## config.mk

```make
export PLATFORM = asap7
export DESIGN_NAME = atn_spi_slave
export DESIGN_NICKNAME = d
export VERILOG_FILES = /design/src/rtl/atn_spi_pkg.sv /design/src/rtl/spi_slave_sync.sv /design/src/rtl/atn_spi_slave.sv
export SDC_FILE = /design/constraint.sdc
export NUM_CORES = 1
export LEC_CHECK = 0
export BUFFER_PORTS_ARGS = -buffer_cell BUFx2_ASAP7_75t_R
export CAP_MARGIN = 20
export CORE_MARGIN = 0.5
export CORE_UTILIZATION = 62
export CORNER = TC
export CTS_CLUSTER_DIAMETER = 40
export DETAILED_ROUTE_END_ITERATION = 8
export GPL_TIMING_DRIVEN = 0
export PLACE_DENSITY = 0.84
export SYNTH_ARGS = -nofsm -noshare
export SYNTH_HDL_FRONTEND = slang
export SYNTH_HIERARCHICAL = 1
export SYNTH_MINIMUM_KEEP_SIZE = 0
export SYNTH_SLANG_ARGS = --single-unit
```

## constraint.sdc

```tcl
# times in ps, capacitances in fF
create_clock -name clock -period 375 [get_ports clock]
set_input_delay 75 -clock clock [delete_from_list [all_inputs] [get_ports clock]]
set_output_delay 75 -clock clock [all_outputs]
set_load 10 [all_outputs]
```

## src/rtl/atn_spi_pkg.sv

```systemverilog
// Shared types and constants for the attenuator/DAC SPI slave.
package atn_spi_pkg;

  typedef enum logic [1:0] {
    IDLE    = 2'd0,
    ACTIVE  = 2'd1,
    LOCKOUT = 2'd2
  } spi_state_e;

  // SPI modes encoded as {CPOL, CPHA}
  localparam logic [1:0] MODE0 = 2'b00;
  localparam logic [1:0] MODE1 = 2'b01;
  localparam logic [1:0] MODE2 = 2'b10;
  localparam logic [1:0] MODE3 = 2'b11;

  localparam int DEF_D_WIDTH = 32'd8;

  function automatic logic mode_cpol(input logic [1:0] mode);
    return mode[1];
  endfunction

  function automatic logic mode_cpha(input logic [1:0] mode);
    return mode[0];
  endfunction

endpackage

```

## src/rtl/spi_slave_sync.sv

```systemverilog
// Synchronises sclk, ss_n and mosi into the system clock domain and
// derives ss_n and sclk leading/trailing edge strobes.
module spi_slave_sync #(
  parameter int SYNC_STAGES = 2,
  parameter bit CPOL        = 1'b0
) (
  input  logic clock,
  input  logic sclk,
  input  logic ss_n,
  input  logic mosi,
  output logic ss_sync,
  output logic ss_fall,
  output logic ss_rise,
  output logic lead_edge,
  output logic trail_edge,
  output logic mosi_sync
);

  logic [SYNC_STAGES-1:0] sclk_pipe_r;
  logic [SYNC_STAGES-1:0] ss_pipe_r;
  logic [SYNC_STAGES-1:0] mosi_pipe_r;
  logic                   sclk_d_r;
  logic                   ss_d_r;
  logic                   sclk_s;

  // Synchroniser chains plus one delayed copy for edge detect; deliberately
  // not reset so the true ss_n level is visible while reset is asserted.
  always_ff @(posedge clock) begin
    sclk_pipe_r <= {sclk_pipe_r[SYNC_STAGES-2:0], sclk};
    ss_pipe_r   <= {ss_pipe_r[SYNC_STAGES-2:0], ss_n};
    mosi_pipe_r <= {mosi_pipe_r[SYNC_STAGES-2:0], mosi};
    sclk_d_r    <= sclk_pipe_r[SYNC_STAGES-1];
    ss_d_r      <= ss_pipe_r[SYNC_STAGES-1];
  end

  assign sclk_s     = sclk_pipe_r[SYNC_STAGES-1];
  assign ss_sync    = ss_pipe_r[SYNC_STAGES-1];
  assign mosi_sync  = mosi_pipe_r[SYNC_STAGES-1];
  assign ss_fall    = ss_d_r & ~ss_sync;
  assign ss_rise    = ~ss_d_r & ss_sync;
  assign lead_edge  = (sclk_s != sclk_d_r) && (sclk_d_r == CPOL);
  assign trail_edge = (sclk_s != sclk_d_r) && (sclk_s == CPOL);

endmodule

```

## src/rtl/atn_spi_slave.sv

```systemverilog
// SPI slave for the attenuator/DAC write link: oversampled receive of
// MSB-first words with a readback word shifted out on miso.
module atn_spi_slave
  import atn_spi_pkg::*;
#(
  parameter int D_WIDTH     = DEF_D_WIDTH,
  parameter bit CPOL        = 1'b0,
  parameter bit CPHA        = 1'b0,
  parameter int SYNC_STAGES = 2
) (
  input  logic               clock,
  input  logic               reset,
  input  logic               sclk,
  input  logic               ss_n,
  input  logic               mosi,
  output logic               miso,
  output logic               miso_oe,
  input  logic [D_WIDTH-1:0] tx_data,
  output logic [D_WIDTH-1:0] rx_data,
  output logic               rx_valid,
  output logic               frame_err,
  output logic               busy
);

  localparam int CW = $clog2(D_WIDTH + 1);
  localparam logic [CW-1:0] CNT_ZERO = CW'(0);
  localparam logic [CW-1:0] CNT_ONE  = CW'(1);
  localparam logic [CW-1:0] CNT_FULL = CW'(D_WIDTH);

  spi_state_e         state_r, state_n;
  logic [CW-1:0]      bit_cnt_r, bit_cnt_n;
  logic [D_WIDTH-1:0] rx_shift_r, rx_shift_n;
  logic [D_WIDTH-1:0] tx_shift_r, tx_shift_n;
  logic [D_WIDTH-1:0] rx_data_r, rx_data_n;
  logic               shift_en_r, shift_en_n;
  logic               show_r, show_n;
  logic               rx_valid_r, rx_valid_n;
  logic               frame_err_r, frame_err_n;
  logic               miso_r, miso_n;
  logic               busy_r, busy_n;
  logic               ss_sync_s, ss_fall_s, ss_rise_s, lead_s, trail_s, mosi_s;
  logic               sample_s, shift_s, word_done_s;

  spi_slave_sync #(
    .SYNC_STAGES(SYNC_STAGES),
    .CPOL       (CPOL)
  ) u_sync (
    .clock     (clock),
    .sclk      (sclk),
    .ss_n      (ss_n),
    .mosi      (mosi),
    .ss_sync   (ss_sync_s),
    .ss_fall   (ss_fall_s),
    .ss_rise   (ss_rise_s),
    .lead_edge (lead_s),
    .trail_edge(trail_s),
    .mosi_sync (mosi_s)
  );

  assign sample_s    = CPHA ? trail_s : lead_s;
  assign shift_s     = CPHA ? lead_s : trail_s;
  assign word_done_s = (bit_cnt_r == CNT_FULL);

  // Next-state and datapath decode. shift_en gates tx shifting until the
  // current word has seen a sample edge, so the edge following a reload
  // presents the new MSB instead of discarding it.
  always_comb begin
    state_n     = state_r;
    bit_cnt_n   = bit_cnt_r;
    rx_shift_n  = rx_shift_r;
    tx_shift_n  = tx_shift_r;
    rx_data_n   = rx_data_r;
    shift_en_n  = shift_en_r;
    show_n      = show_r;
    rx_valid_n  = 1'b0;
    frame_err_n = 1'b0;
    case (state_r)
      IDLE: begin
        if (ss_fall_s) begin
          state_n    = ACTIVE;
          bit_cnt_n  = CNT_ZERO;
          rx_shift_n = '0;
          tx_shift_n = tx_data;
          shift_en_n = 1'b0;
          show_n     = ~CPHA;
        end else begin
          state_n = IDLE;
        end
      end
      ACTIVE: begin
        if (word_done_s) begin
          rx_data_n  = rx_shift_r;
          rx_valid_n = 1'b1;
          bit_cnt_n  = CNT_ZERO;
          tx_shift_n = tx_data;
          shift_en_n = 1'b0;
        end else begin
          rx_valid_n = 1'b0;
        end
        if (ss_rise_s) begin
          state_n     = IDLE;
          show_n      = 1'b0;
          frame_err_n = ~word_done_s && (bit_cnt_r != CNT_ZERO);
        end else if (sample_s) begin
          rx_shift_n = {rx_shift_r[D_WIDTH-2:0], mosi_s};
          bit_cnt_n  = word_done_s ? CNT_ONE : bit_cnt_r + CNT_ONE;
          shift_en_n = 1'b1;
        end else if (shift_s) begin
          show_n = 1'b1;
          if (shift_en_r && !word_done_s) begin
            tx_shift_n = {tx_shift_r[D_WIDTH-2:0], 1'b0};
          end else begin
            shift_en_n = shift_en_n & ~word_done_s;
          end
        end else begin
          state_n = ACTIVE;
        end
      end
      LOCKOUT: begin
        if (ss_sync_s) begin
          state_n = IDLE;
        end else begin
          state_n = LOCKOUT;
        end
      end
      default: begin
        state_n = LOCKOUT;
      end
    endcase
    busy_n = (state_n == ACTIVE);
    miso_n = busy_n & show_n & tx_shift_n[D_WIDTH-1];
  end

  // State and output registers; reset parks in LOCKOUT if a frame is in progress.
  always_ff @(posedge clock) begin
    if (reset) begin
      state_r     <= ss_sync_s ? IDLE : LOCKOUT;
      bit_cnt_r   <= CNT_ZERO;
      rx_shift_r  <= '0;
      tx_shift_r  <= '0;
      rx_data_r   <= '0;
      shift_en_r  <= 1'b0;
      show_r      <= 1'b0;
      rx_valid_r  <= 1'b0;
      frame_err_r <= 1'b0;
      miso_r      <= 1'b0;
      busy_r      <= 1'b0;
    end else begin
      state_r     <= state_n;
      bit_cnt_r   <= bit_cnt_n;
      rx_shift_r  <= rx_shift_n;
      tx_shift_r  <= tx_shift_n;
      rx_data_r   <= rx_data_n;
      shift_en_r  <= shift_en_n;
      show_r      <= show_n;
      rx_valid_r  <= rx_valid_n;
      frame_err_r <= frame_err_n;
      miso_r      <= miso_n;
      busy_r      <= busy_n;
    end
  end

  assign miso      = miso_r;
  assign miso_oe   = busy_r;
  assign busy      = busy_r;
  assign rx_data   = rx_data_r;
  assign rx_valid  = rx_valid_r;
  assign frame_err = frame_err_r;

endmodule
```

Word-level counts from Yosys, hierarchy flattened:

Cells that the tools add are included.

* bitwise gates (word level): 12
* order comparisons: 0
* equal/unequal tests: 8
* mux-type cells: 38
* reductions and logical operators: 13
* divide/modulo/power cells: 0
* $add $sub $neg: 1
* $mul: 0
* shift-type cells: 0

Operator list (count)
* $mux 8: 9
* $pmux 8 s2: 2
* $mux 4: 5
* $mux 1: 13
* $mux 2: 5
* $pmux 4 s2: 1
* $not 1->1: 7
* $ne 2x2->1 const B: 3
* $pmux 2 s3: 1
* $and 1x1->1: 5
* $add 4x1->4 const B: 1
* $eq 2x1->1 const B: 2
* $eq 4x4->1 const B: 1
* $logic_and 1x1->1: 4
* $pmux 1 s2: 2
* $reduce_and 2->1: 2
* $reduce_and 4->1: 1
* $reduce_bool 4->1: 1
* $reduce_or 3->1: 1
* $eq 2x2->1 const B: 1
* $logic_not 2->1: 1
* $reduce_bool 2->1: 1
* $reduce_or 2->1: 1
* $logic_not 1->1: 1
* $ne 1x1->1: 1

* bits in latches: 0
* memory bits (read-only): 0
* bits in writable memories: 0
* input port bits: 13
* logic and storage cells: 89
* memories kept: 0
* output and inout bits: 13
* register bits after elaboration: 44

Logic depth before layout (Yosys ltp):

Gate-level depths: netlist of the first run.

* depth after elaboration: 9
* depth in mapped cells: 9
* gate-level depth less buffers: 7

By module:

The synthesis of the first run kept the hierarchy.

By module, submodules not included
* atn_spi_slave: instances 1, area an instance 25.807 um^2, sequential area each 10.206 um^2, cells an instance 212
* spi_slave_sync: instances 1, area an instance 3.149 um^2, sequential area each 2.333 um^2, cells an instance 18

Worst setup path before layout of the first run:

OpenSTA, ideal clock, no wires.

* path kind: register to register
* start point: reg u_sync.sclk_pipe_r[1]
* end point: reg rx_shift_r[4]
* library setup time: 21.5 ps
* clock period less this slack: 267.8 ps
* data arrival time: 246.3 ps
* cell stages (with the launch flop): 9
* required time: 353.5 ps
* setup slack: 107.2 ps
* path buffers: 1
* cell sequence: DFFHQNx1 > INVx4 > AND2x4 > INVx2 > OR4x2 > AND2x4 > BUFx12f > OR3x1 > AOI21x1

* longest elaborated chain between the ends: 4

RTL lines
* start, declared: line spi_slave_sync.sv:19 `logic [SYNC_STAGES-1:0] sclk_pipe_r;`
* start signal, assigned: line spi_slave_sync.sv:29 `sclk_pipe_r <= {sclk_pipe_r[SYNC_STAGES-2:0], sclk};`
* $ne 1x1->1: line spi_slave_sync.sv:41 `assign lead_edge = (sclk_s != sclk_d_r) && (sclk_d_r == CPOL);`
* $logic_and 1x1->1: line spi_slave_sync.sv:41
* net lead_s: line atn_spi_slave.sv:41 `logic ss_sync_s, ss_fall_s, ss_rise_s, lead_s, trail_s, mosi_s;`
* $ne 2x2->1 (no source line)
* $reduce_and 4->1 (no source line)
* end signal, assigned: line atn_spi_slave.sv:151 `rx_shift_r <= rx_shift_n;`
* end, declared: line atn_spi_slave.sv:32 `logic [D_WIDTH-1:0] rx_shift_r, rx_shift_n;`

The timed path passes the listed nets, and every way through them passes these cells.
A chain may end at the register's enable or synchronous reset.

Final worst setup path of the first run:

* start point: reg busy_r, in the netlist busy
* end point: out miso_oe

RTL lines
* start, declared: line atn_spi_slave.sv:40 `logic busy_r, busy_n;`
* start signal, assigned: line atn_spi_slave.sv:159 `busy_r <= busy_n;`
* end, declared: line atn_spi_slave.sv:17 `output logic miso_oe,`

No word-level cell between the ends.

==> impl_metrics.toml, run 1 <==
[run_status]
outcome = "finished clean"

[pwr]
p_per_area_mw_per_mm2 = 7520
vdd_drop_max_mv = 1.90
power.leakage_nw = 30.4
power.total_w = 0.000247

[finish]
mostFrequentLayoutCell = "DFFHQNx1"
multi_input_area_um2 = 13.2
register_area_um2 = 12.5
final_cell_mix = "DFFHQNx1, BUFx2, INVx1"
syn_to_final_growth_pct = 13.6
layout.cells.non_filler = 312
finalNetCount = 274
diodes = 0
drive_above_1_share_pct = 29.4
fill_cells = 253

[logic_synthesis]
synth_fp_nets = 243
synth.area.top_cells = "DFFHQNx1, NAND2x1, AO21x1"
async_reset_ff_share_pct = 0
synthCells = 230
synth-seq-cells = 43
syn-cell-area_um2 = 29.0
yosysTopAreaCell = "DFFHQNx1"
avgSynthCellArea_um2 = 0.126
synth.distinct_cells = 29
synth-main-ff-cell = "DFFHQNx1"
synth_warnings = 33
ys_seq_area_share_pct = 43.3
synth_top_area_share_pct = 43.3

[cts]
cts_tree = "built"
worstSkewPairLatency_ps = 56
cts_buffer_depth = 2
clk_pin_slew_ps = 40
cts_sinks = 43
ctsHtreeMaxLevel = 2
cts_buffers = 5
cts_hold_buf = 0
cts_setup_buffers = 0
root_buffer = "BUFx2"
post_cts_resized = 0

[timing]
period_minus_slack_ps = 294
fin_skew_ps = 6.06
setup_ws_ps = 80.6
rsz0062_at_grt = "no"
report.final.slew_viol_count = 0
slew_headroom_pct = 78.2
max_freq_mhz = 3400
worstMarginPinSlew_ps = 69.7
fin_crit_sh_pct = 78.5
setup_tns_ps = 0
finalHoldViolCount = 0
hold_ws_ps = 13.2
setup_viol = 0

[drt]
avgViaCountPerCell = 6.51
drt-total-wl_um = 464
detailedRoute.firstIterationViolations = 37
route.detailed.drc = 0
routed-via-count = 2031
first_pass_iters = 3
postRouteAntennaNets = 0
drt-wirelength-per-cell_um = 1.49

[global_routing]
use_m2_pct = 25.5
use_m3_pct = 19.0
grt_max_degree = 15
first_global_vias = 1876
grt_usage_pct = 10.4
grt_overflow = 0
grt_pass1_wl_um = 783
grt-busiest-layer = "M2"
grtUsagem4_pct = 3.09

[placed_design]
gp_congestion = 0.517
place_ws_ps = 97.2
dp_hpwl_um = 328
dp_cells = 304
io_buffer_count = 24

[floorplanning]
io_pins = 26
core_area_um2 = 45.6
die_area_um2 = 61.4
chipHeight_um = 7.83
die_w_um = 7.83
rows = 25
initial_core_util_pct = 63.6

[worst_setup_path]
rr_endpoint = "rx_shift_r[6]"
r2r_cells = 8
cp.arrival_ps = 219
endpoint_kind = "output port"
crit_path_end = "miso_oe"
crit_path_start_kind = "flop"
critPathLaunch = "busy"
worstPathMaxFanout = 7
rrSetupSlack_ps = 89
critPathKind = "flop to output port"
critical_path_required_ps = 300
rr_startpoint = "u_sync/sclk_pipe_r[1]"

[flow_run]
maxCapViolations = 0

[hold_path]
min_from = "mosi"
hold_class = "primary input to flop"
per-stage QoR:
| step | cell area (um2) | utilization (%) |
|---|---|---|
| 2_1_floorplan | 29.0 | - |
| 4_1_cts | 32.9 | 72.2 |
| 3_3_place_gp | 32.2 | 70.6 |
| 6_report | 32.9 | 72.2 |
| 3_5_place_dp | 32.2 | 70.6 |
| 5_1_grt | 32.9 | 72.2 |
worst min-delay path by stage:
stage          slack, ps  cells after the start                    end
6_report              13                      1  u_sync/mosi_pipe_r[0]
2_1_floorplan         42                      1  u_sync/mosi_pipe_r[1]
5_1_grt                9                      1  u_sync/mosi_pipe_r[0]
4_1_cts               12                      1  u_sync/mosi_pipe_r[0]
3_5_place_dp          43                      1  u_sync/mosi_pipe_r[1]
3_3_place_gp          42                      1  u_sync/mosi_pipe_r[1]
worst max-delay path, stage by stage (launching register included):
cell and delay (ps):
DFFHQNx1 84, INVx4 21, BUFx2 22, BUFx2 36
area by class of cell:
cell class              count  area share [%]
multi-input cells         133            40.0
flip-flops and latches     43            38.1
inverters                  39            5.76
repair buffers             24            5.32
well taps                  50            4.43
plain buffers              15            4.16
clock buffers               6            1.73
clock inverters             2           0.532
where the power goes:
part	internal, W	switching (W)
Sequential	0.000139	0.00000429
Combinational	0.0000137	0.0000165
Clock	0.0000277	0.0000466
sequential cells by signal (all words and copies together), names as in the netlist:
name,cells
u_sync/ss_pipe_r,2
shift_en_r,1
tx_shift_r,8
frame_err,1
u_sync/sclk_d_r,1
rx_shift_r,8
u_sync/mosi_pipe_r,2
state_r,1
rx_valid,1
bit_cnt_r,4
u_sync/sclk_pipe_r,2
busy,1
u_sync/ss_d_r,1
show_r,1
rx_data,8
miso,1
Yosys cell counts (2+ instances only):
cell type	count
AND2x2	2
OR4x1	3
BUFx2	12
AND5x1	2
NAND2x1	29
AND4x1	9
AO21x1	23
DFFHQNx1	43
AOI21x1	11
AND2x4	3
NOR2x1	5
OA21x2	4
OAI21x1	2
INVx4	4
INVx1	34
OR3x1	17
OA211x2	12
AND3x1	4
kinds of logic (layout without fill, tap and decap cells):
kind of cell,count (synthesis),in the layout,synth area share [%]
compound gates,55,55,19.9
simple gates,78,78,25.5
buf+inv,54,86,11.3
flops,43,43,43.3
routing by layer:
layer | part of all wire [%] | wire (um)
M2 | 41 | 192
M3 | 46 | 214
M4 | 9.9 | 46
M5 | 2.4 | 11
M6 | 0 | 0
M7 | 0 | 0
Power figures use the tool's default switching activity.
==> run 2: changes to the inputs <==
--- a/config.mk
+++ b/config.mk
@@ -5,15 +5,16 @@
 export SDC_FILE = /design/constraint.sdc
 export NUM_CORES = 1
 export LEC_CHECK = 0
+export ABC_AREA = 1
 export BUFFER_PORTS_ARGS = -buffer_cell BUFx2_ASAP7_75t_R
 export CAP_MARGIN = 20
 export CORE_MARGIN = 0.5
-export CORE_UTILIZATION = 62
+export CORE_UTILIZATION = 53
 export CORNER = TC
 export CTS_CLUSTER_DIAMETER = 40
 export DETAILED_ROUTE_END_ITERATION = 8
 export GPL_TIMING_DRIVEN = 0
-export PLACE_DENSITY = 0.84
+export PLACE_DENSITY = 0.77
 export SYNTH_ARGS = -nofsm -noshare
 export SYNTH_HDL_FRONTEND = slang
 export SYNTH_HIERARCHICAL = 1
==> constraint.sdc (replaced) <==
# times in ps, capacitances in fF
create_clock -name clock -period 260 [get_ports clock]
set_input_delay 52 -clock clock [delete_from_list [all_inputs] [get_ports clock]]
set_output_delay 52 -clock clock [all_outputs]
set_load 10 [all_outputs]
==> impl_metrics.toml, run 2 <==
[logic_synthesis]
yosysTopAreaCell = "DFFHQNx1"
syn-cell-area_um2 = 31.7
async_reset_ff_share_pct = 0
synth-seq-cells = 43
synth.distinct_cells = 30
ys_seq_area_share_pct = 39.6
synth_warnings = 33
synth_most_common_cell = "DFFHQNx1"
synth_fp_nets = 256
synth.area.top_cells = "DFFHQNx1, AOI21x1, AO21x1"
synth_top_area_share_pct = 39.6
synth-main-ff-cell = "DFFHQNx1"
netlist_top_cells_count = "DFFHQNx1, INVx1, AO21x1, AOI21x1, NAND2x1"
avgSynthCellArea_um2 = 0.130
synthCells = 243

[timing]
max_freq_mhz = 3960
finalHoldViolCount = 0
worstMarginPinSlew_ps = 76.8
slew_headroom_pct = 76.0
period_minus_slack_ps = 252
fin_skew_ps = 5.14
report.final.slew_viol_count = 0
fin_crit_sh_pct = 97.0
setup_viol = 0
rsz0062_at_grt = "yes"

[drt]
drt-wirelength-per-cell_um = 1.42
postRouteAntennaNets = 0
drt-total-wl_um = 485
route.detailed.drc = 0
avgViaCountPerCell = 6.01
detailedRoute.firstIterationViolations = 22
first_pass_iters = 3
routed-via-count = 2049

[placed_design]
dp_hpwl_um = 355
io_buffer_count = 24
gp_congestion = 0.532

[worst_setup_path]
endpoint_kind = "flop"
crit_slowest_cell = "DFFHQNx1"
cp_num_buf_inv = 3
critPathKind = "flop to flop"
path_common_cell = "INVx4"
worstPathMaxFanout = 9
crit_path_start_kind = "flop"
critical_path_required_ps = 302
crit_path_cell_trace = "BUFx3 -> INVx4 -> NOR2x2 -> AND3x2 -> AO21x2 -> INVx4 -> AO21x1 -> NOR2x1"
cp_top_family = "flip-flops"
cp.arrival_ps = 294
rrSetupSlack_ps = 8
slowest_delay_ps = 68

[finish]
finish.utilization_pct = 63.3
mostFrequentLayoutCell = "DFFHQNx1"
syn_to_final_growth_pct = 15.8
drive_above_1_share_pct = 32.3
final_cell_mix = "DFFHQNx1, BUFx2, INVx1, AO21x1, AOI21x1"
multi_input_area_um2 = 16.4
finalNetCount = 297
fill_cells = 300
register_area_um2 = 12.5
diodes = 0

[floorplanning]
io_pins = 26
chipHeight_um = 8.73
die_area_um2 = 76.2
core_area_um2 = 58.0
die_w_um = 8.73
rows = 28
initial_core_util_pct = 54.7

[hold_path]
hold_class = "primary input to flop"

[pwr]
power.total_w = 0.000370
power.leakage_nw = 32.7
vdd_drop_max_mv = 2.41
p_per_area_mw_per_mm2 = 10100

[global_routing]
grt_max_degree = 13
first_global_vias = 1840
grt_usage_pct = 8.12
grt_overflow = 0
grt_pass1_wl_um = 790

[flow_run]
maxCapViolations = 0

[cts]
root_buffer = "BUFx2"
cts_sinks = 43
clk_pin_slew_ps = 38
ctsHtreeMaxLevel = 2
cts_buffer_depth = 2
cts_buffers = 5
worstSkewPairLatency_ps = 54
cts_tree = "built"

[run_status]
outcome = "finished clean"
run 2: where the power goes:
| group | total, W | leakage [nW] | switching, W | internal (W) |
|---|---|---|---|---|
| Sequential | 0.000210 | 9.59 | 0.00000685 | 0.000204 |
| Combinational | 0.0000610 | 22.4 | 0.0000343 | 0.0000266 |
| Clock | 0.0000986 | 0.682 | 0.0000613 | 0.0000373 |
| Total | 0.000370 | 32.7 | 0.000102 | 0.000268 |
run 2: per-layer routing:
metal	vias to the layer above	global-route usage [%]	wire [um]
M1	876	-	-
M2	1074	18.5	196
M7	-	0	0
M5	0	2.41	14
M3	82	16.1	242
M6	0	0	0
M4	17	2.53	32
run 2: through the flow:
| stage | instance area [um2] | setup slack (ps) | cells | setup TNS, ps | hold slack, ps |
|---|---|---|---|---|---|
| 6_report | 36.7 | 7.70 | 341 | 0 | 9.49 |
| 5_1_grt | 36.7 | -1.63 | 341 | -1.63 | 5.14 |
| 4_1_cts | 36.2 | 6.77 | 337 | 0 | 7.98 |
| 3_5_place_dp | 35.1 | 3.09 | 323 | 0 | 43.0 |
| 3_3_place_gp | 35.1 | 4.49 | 323 | 0 | 42.5 |
| 2_1_floorplan | 31.7 | 17.1 | 243 | 0 | 41.4 |
run 2: cells by family after synthesis:
| kind of cell | count (synthesis) | share of synthesized area, % |
|---|---|---|
| AO/OA/AOI/OAI | 83 | 28.2 |
| flip-flops | 43 | 39.6 |
| buffers and inverters | 44 | 8.70 |
| AND/OR/NAND/NOR | 73 | 23.5 |
run 2: path summary, 6_finish.rpt:
check,from,to,cells past startpoint
setup / recovery,u_sync/ss_pipe_r[1],rx_shift_r[1],8
hold / removal,mosi,u_sync/mosi_pipe_r[0],2
setup reg to reg,u_sync/ss_pipe_r[1],rx_shift_r[1],8
hold reg to reg,u_sync/mosi_pipe_r[0],u_sync/mosi_pipe_r[1],1
run 2: final cells by class:
type                       count  share of cell area (%)
multi-input combinational    156                    44.8
sequential                    43                    34.2
timing repair buffer          34                    7.07
inverter                      35                    4.97
tap                           56                    4.45
buffer                         9                    2.66
clock buffer                   8                    1.83
run 2: what timing repair did:
item	CTS	global route
hold buffers	3	0
setup buffers	3	4
endpoints found under the hold margin	3	0
pin swaps	0	2
gates resized for setup	0	4
setup endpoints to repair	3	4
==> run 3: changes to the inputs <==
--- a/config.mk
+++ b/config.mk
@@ -14,9 +14,8 @@
 export CTS_CLUSTER_DIAMETER = 40
 export DETAILED_ROUTE_END_ITERATION = 8
 export GPL_TIMING_DRIVEN = 0
-export PLACE_DENSITY = 0.77
+export PLACE_DENSITY = 0.76
+export SLEW_MARGIN = 20
 export SYNTH_ARGS = -nofsm -noshare
 export SYNTH_HDL_FRONTEND = slang
-export SYNTH_HIERARCHICAL = 1
-export SYNTH_MINIMUM_KEEP_SIZE = 0
 export SYNTH_SLANG_ARGS = --single-unit
==> impl_metrics.toml, run 3 <==
[run_status]
outcome = "finished clean"

[pwr]
vdd_drop_max_mv = 2.18
power.total_w = 0.000382
power.leakage_nw = 33.7
p_per_area_mw_per_mm2 = 10000

[logic_synthesis]
synth_compound_area_share_pct = 27.9
netlist_top_cells_count = "DFFHQNx1, INVx1, NOR2x1, AOI21x1, NAND2x1"
synth.distinct_cells = 25
synth-simple-area-share_pct = 25.5
synth_comb_area_leader = "compound AO/OA/AOI/OAI gates"
synth-seq-cells = 43
synth_warnings = 1
synth-xor-area-share_pct = 0
avgSynthCellArea_um2 = 0.130
synth.area.top_cells = "DFFHQNx1, AOI21x1, NOR2x1"
synth_fp_nets = 268
yosysTopAreaCell = "DFFHQNx1"
synthCells = 255
synth_most_common_cell = "DFFHQNx1"
syn-cell-area_um2 = 33.1
synth_top_area_share_pct = 37.9
synth-main-ff-cell = "DFFHQNx1"
async_reset_ff_share_pct = 0
ys_seq_area_share_pct = 37.9
synth_adder_area_share_pct = 0

[global_routing]
grt_overflow = 0
grt_max_degree = 14
grt_pass1_wl_um = 874
first_global_vias = 2020
grt_usage_pct = 8.94

[finish]
diodes = 0
design_area_um2 = 38.1
drive_above_1_share_pct = 33.3
final_cell_mix = "DFFHQNx1, BUFx2, INVx1"
finalNetCount = 309
mostFrequentLayoutCell = "DFFHQNx1"
syn_to_final_growth_pct = 15.2

[drt]
drt-total-wl_um = 515
drt-wirelength-per-cell_um = 1.45
postRouteAntennaNets = 0
detailedRoute.firstIterationViolations = 17
routed-via-count = 2109
wl_m2_um = 207
first_pass_iters = 4
wl_m4_um = 35
route.detailed.drc = 0
dr_wl_m3_um = 260
avgViaCountPerCell = 5.94

[worst_setup_path]
cp.arrival_ps = 201
critical_path_required_ps = 208
crit_slowest_cell = "DFFHQNx1"
endpoint_kind = "output port"
path_common_cell = "BUFx2"
slowest_delay_ps = 64
crit_path_start_kind = "flop"
worstPathMaxFanout = 5
crit_path_cell_trace = "INVx2 -> BUFx2 -> BUFx2"
critPathKind = "flop to output port"

[timing]
setup_tns_ps = 0
max_freq_mhz = 3950
period_minus_slack_ps = 253
report.final.slew_viol_count = 0
fin_skew_ps = 4.98
hold_ws_ps = 8.10
fin_crit_sh_pct = 97.5
setup_ws_ps = 6.55
rsz0062_at_grt = "no"
finalHoldViolCount = 0
worstMarginPinSlew_ps = 69.0
slew_headroom_pct = 78.4
setup_viol = 0

[cts]
cts_buffer_depth = 2
cts_sinks = 43
ctsHtreeMaxLevel = 2
clk_pin_slew_ps = 39
worstSkewPairLatency_ps = 55
root_buffer = "BUFx2"
cts_buffers = 5
cts_tree = "built"

[floorplanning]
die_w_um = 8.90
die_area_um2 = 79.2
rows = 29
io_pins = 26
core_area_um2 = 61.3
initial_core_util_pct = 54.0
chipHeight_um = 8.90

[placed_design]
io_buffer_count = 25
place_ws_ps = 1.13
dp_hpwl_um = 379
gp_congestion = 0.522
placed_cell_area_um2 = 36.6

[flow_run]
maxCapViolations = 0

[hold_path]
hold_class = "primary input to flop"
==> run 3: cell count changes after synthesis, sizes merged, moves of 2 or more <==
cell | previous run | this run
AND3 | 5 | 3
AO21 | 25 | 15
AO22 | 0 | 7
INV | 35 | 41
NAND2 | 24 | 28
NOR2 | 24 | 34
OA21 | 12 | 14
OR3 | 7 | 0
==> run 3: per-stage QoR <==
step,util (%),cells
after global routing,62.2,355
after floorplan,-,255
after CTS,61.6,351
final,62.2,355
after detailed placement,59.7,338
after global placement,59.7,338
==> run 3: repair_timing <==
action	in CTS	in global routing
pin swaps	0	1
setup buffers	2	4
resized for setup	1	0
endpoints found under the hold margin	3	0
setup endpoints to repair	5	5
hold buffers	3	0
==> run 3: worst paths after layout <==
| check | start | to | slack [ps] | cells past startpoint |
|---|---|---|---|---|
| worst max-delay path | busy | miso_oe | 7 | 3 |
| worst min register to register | u_sync.ss_pipe_r[0] | u_sync.ss_pipe_r[1] | 38 | 1 |
| worst max register to register | state_r[1] | rx_shift_r[5] | 10 | 7 |
| worst min-delay path | ss_n | u_sync.ss_pipe_r[0] | 8 | 2 |
==> run 3: final cells by class <==
class	count	area [um2]
fill	328	23.2
multi-input combinational	161	17.7
sequential	43	12.6
timing repair buffer	34	2.57
inverter	41	1.97
tap	58	1.69
buffer	10	0.889
clock buffer	7	0.685
clock inverter	1	0.0729
==> run 3: cells by family after synthesis <==
group / after synthesis
buffers and inverters: 51
flip-flops: 43
AO/OA/AOI/OAI: 82
AND/OR/NAND/NOR: 79
==> run 3: worst max-delay path, delay by kind of cell (launching register included) <==
family | cells | cell delay [ps]
buffers and inverters | 3 | 81
DFF | 1 | 64
==> run 3: layer usage <==
metal | GRT usage, % | vias to the layer above | part of all wire (%)
M7 | 0 | - | 0
M6 | 0 | 0 | 0
M5 | 2.65 | 0 | 2.3
M4 | 2.55 | 20 | 6.8
M3 | 18.3 | 76 | 50
M2 | 19.8 | 1113 | 40
M1 | - | 900 | -
==> run 3: power by group <==
| group | switching, W | internal, W | leakage, nW |
|---|---|---|---|
| Clock | 0.0000641 | 0.0000442 | 0.861 |
| Combinational | 0.0000373 | 0.0000264 | 23.2 |
| Sequential | 0.00000636 | 0.000203 | 9.64 |
| Total | 0.000108 | 0.000274 | 33.7 |
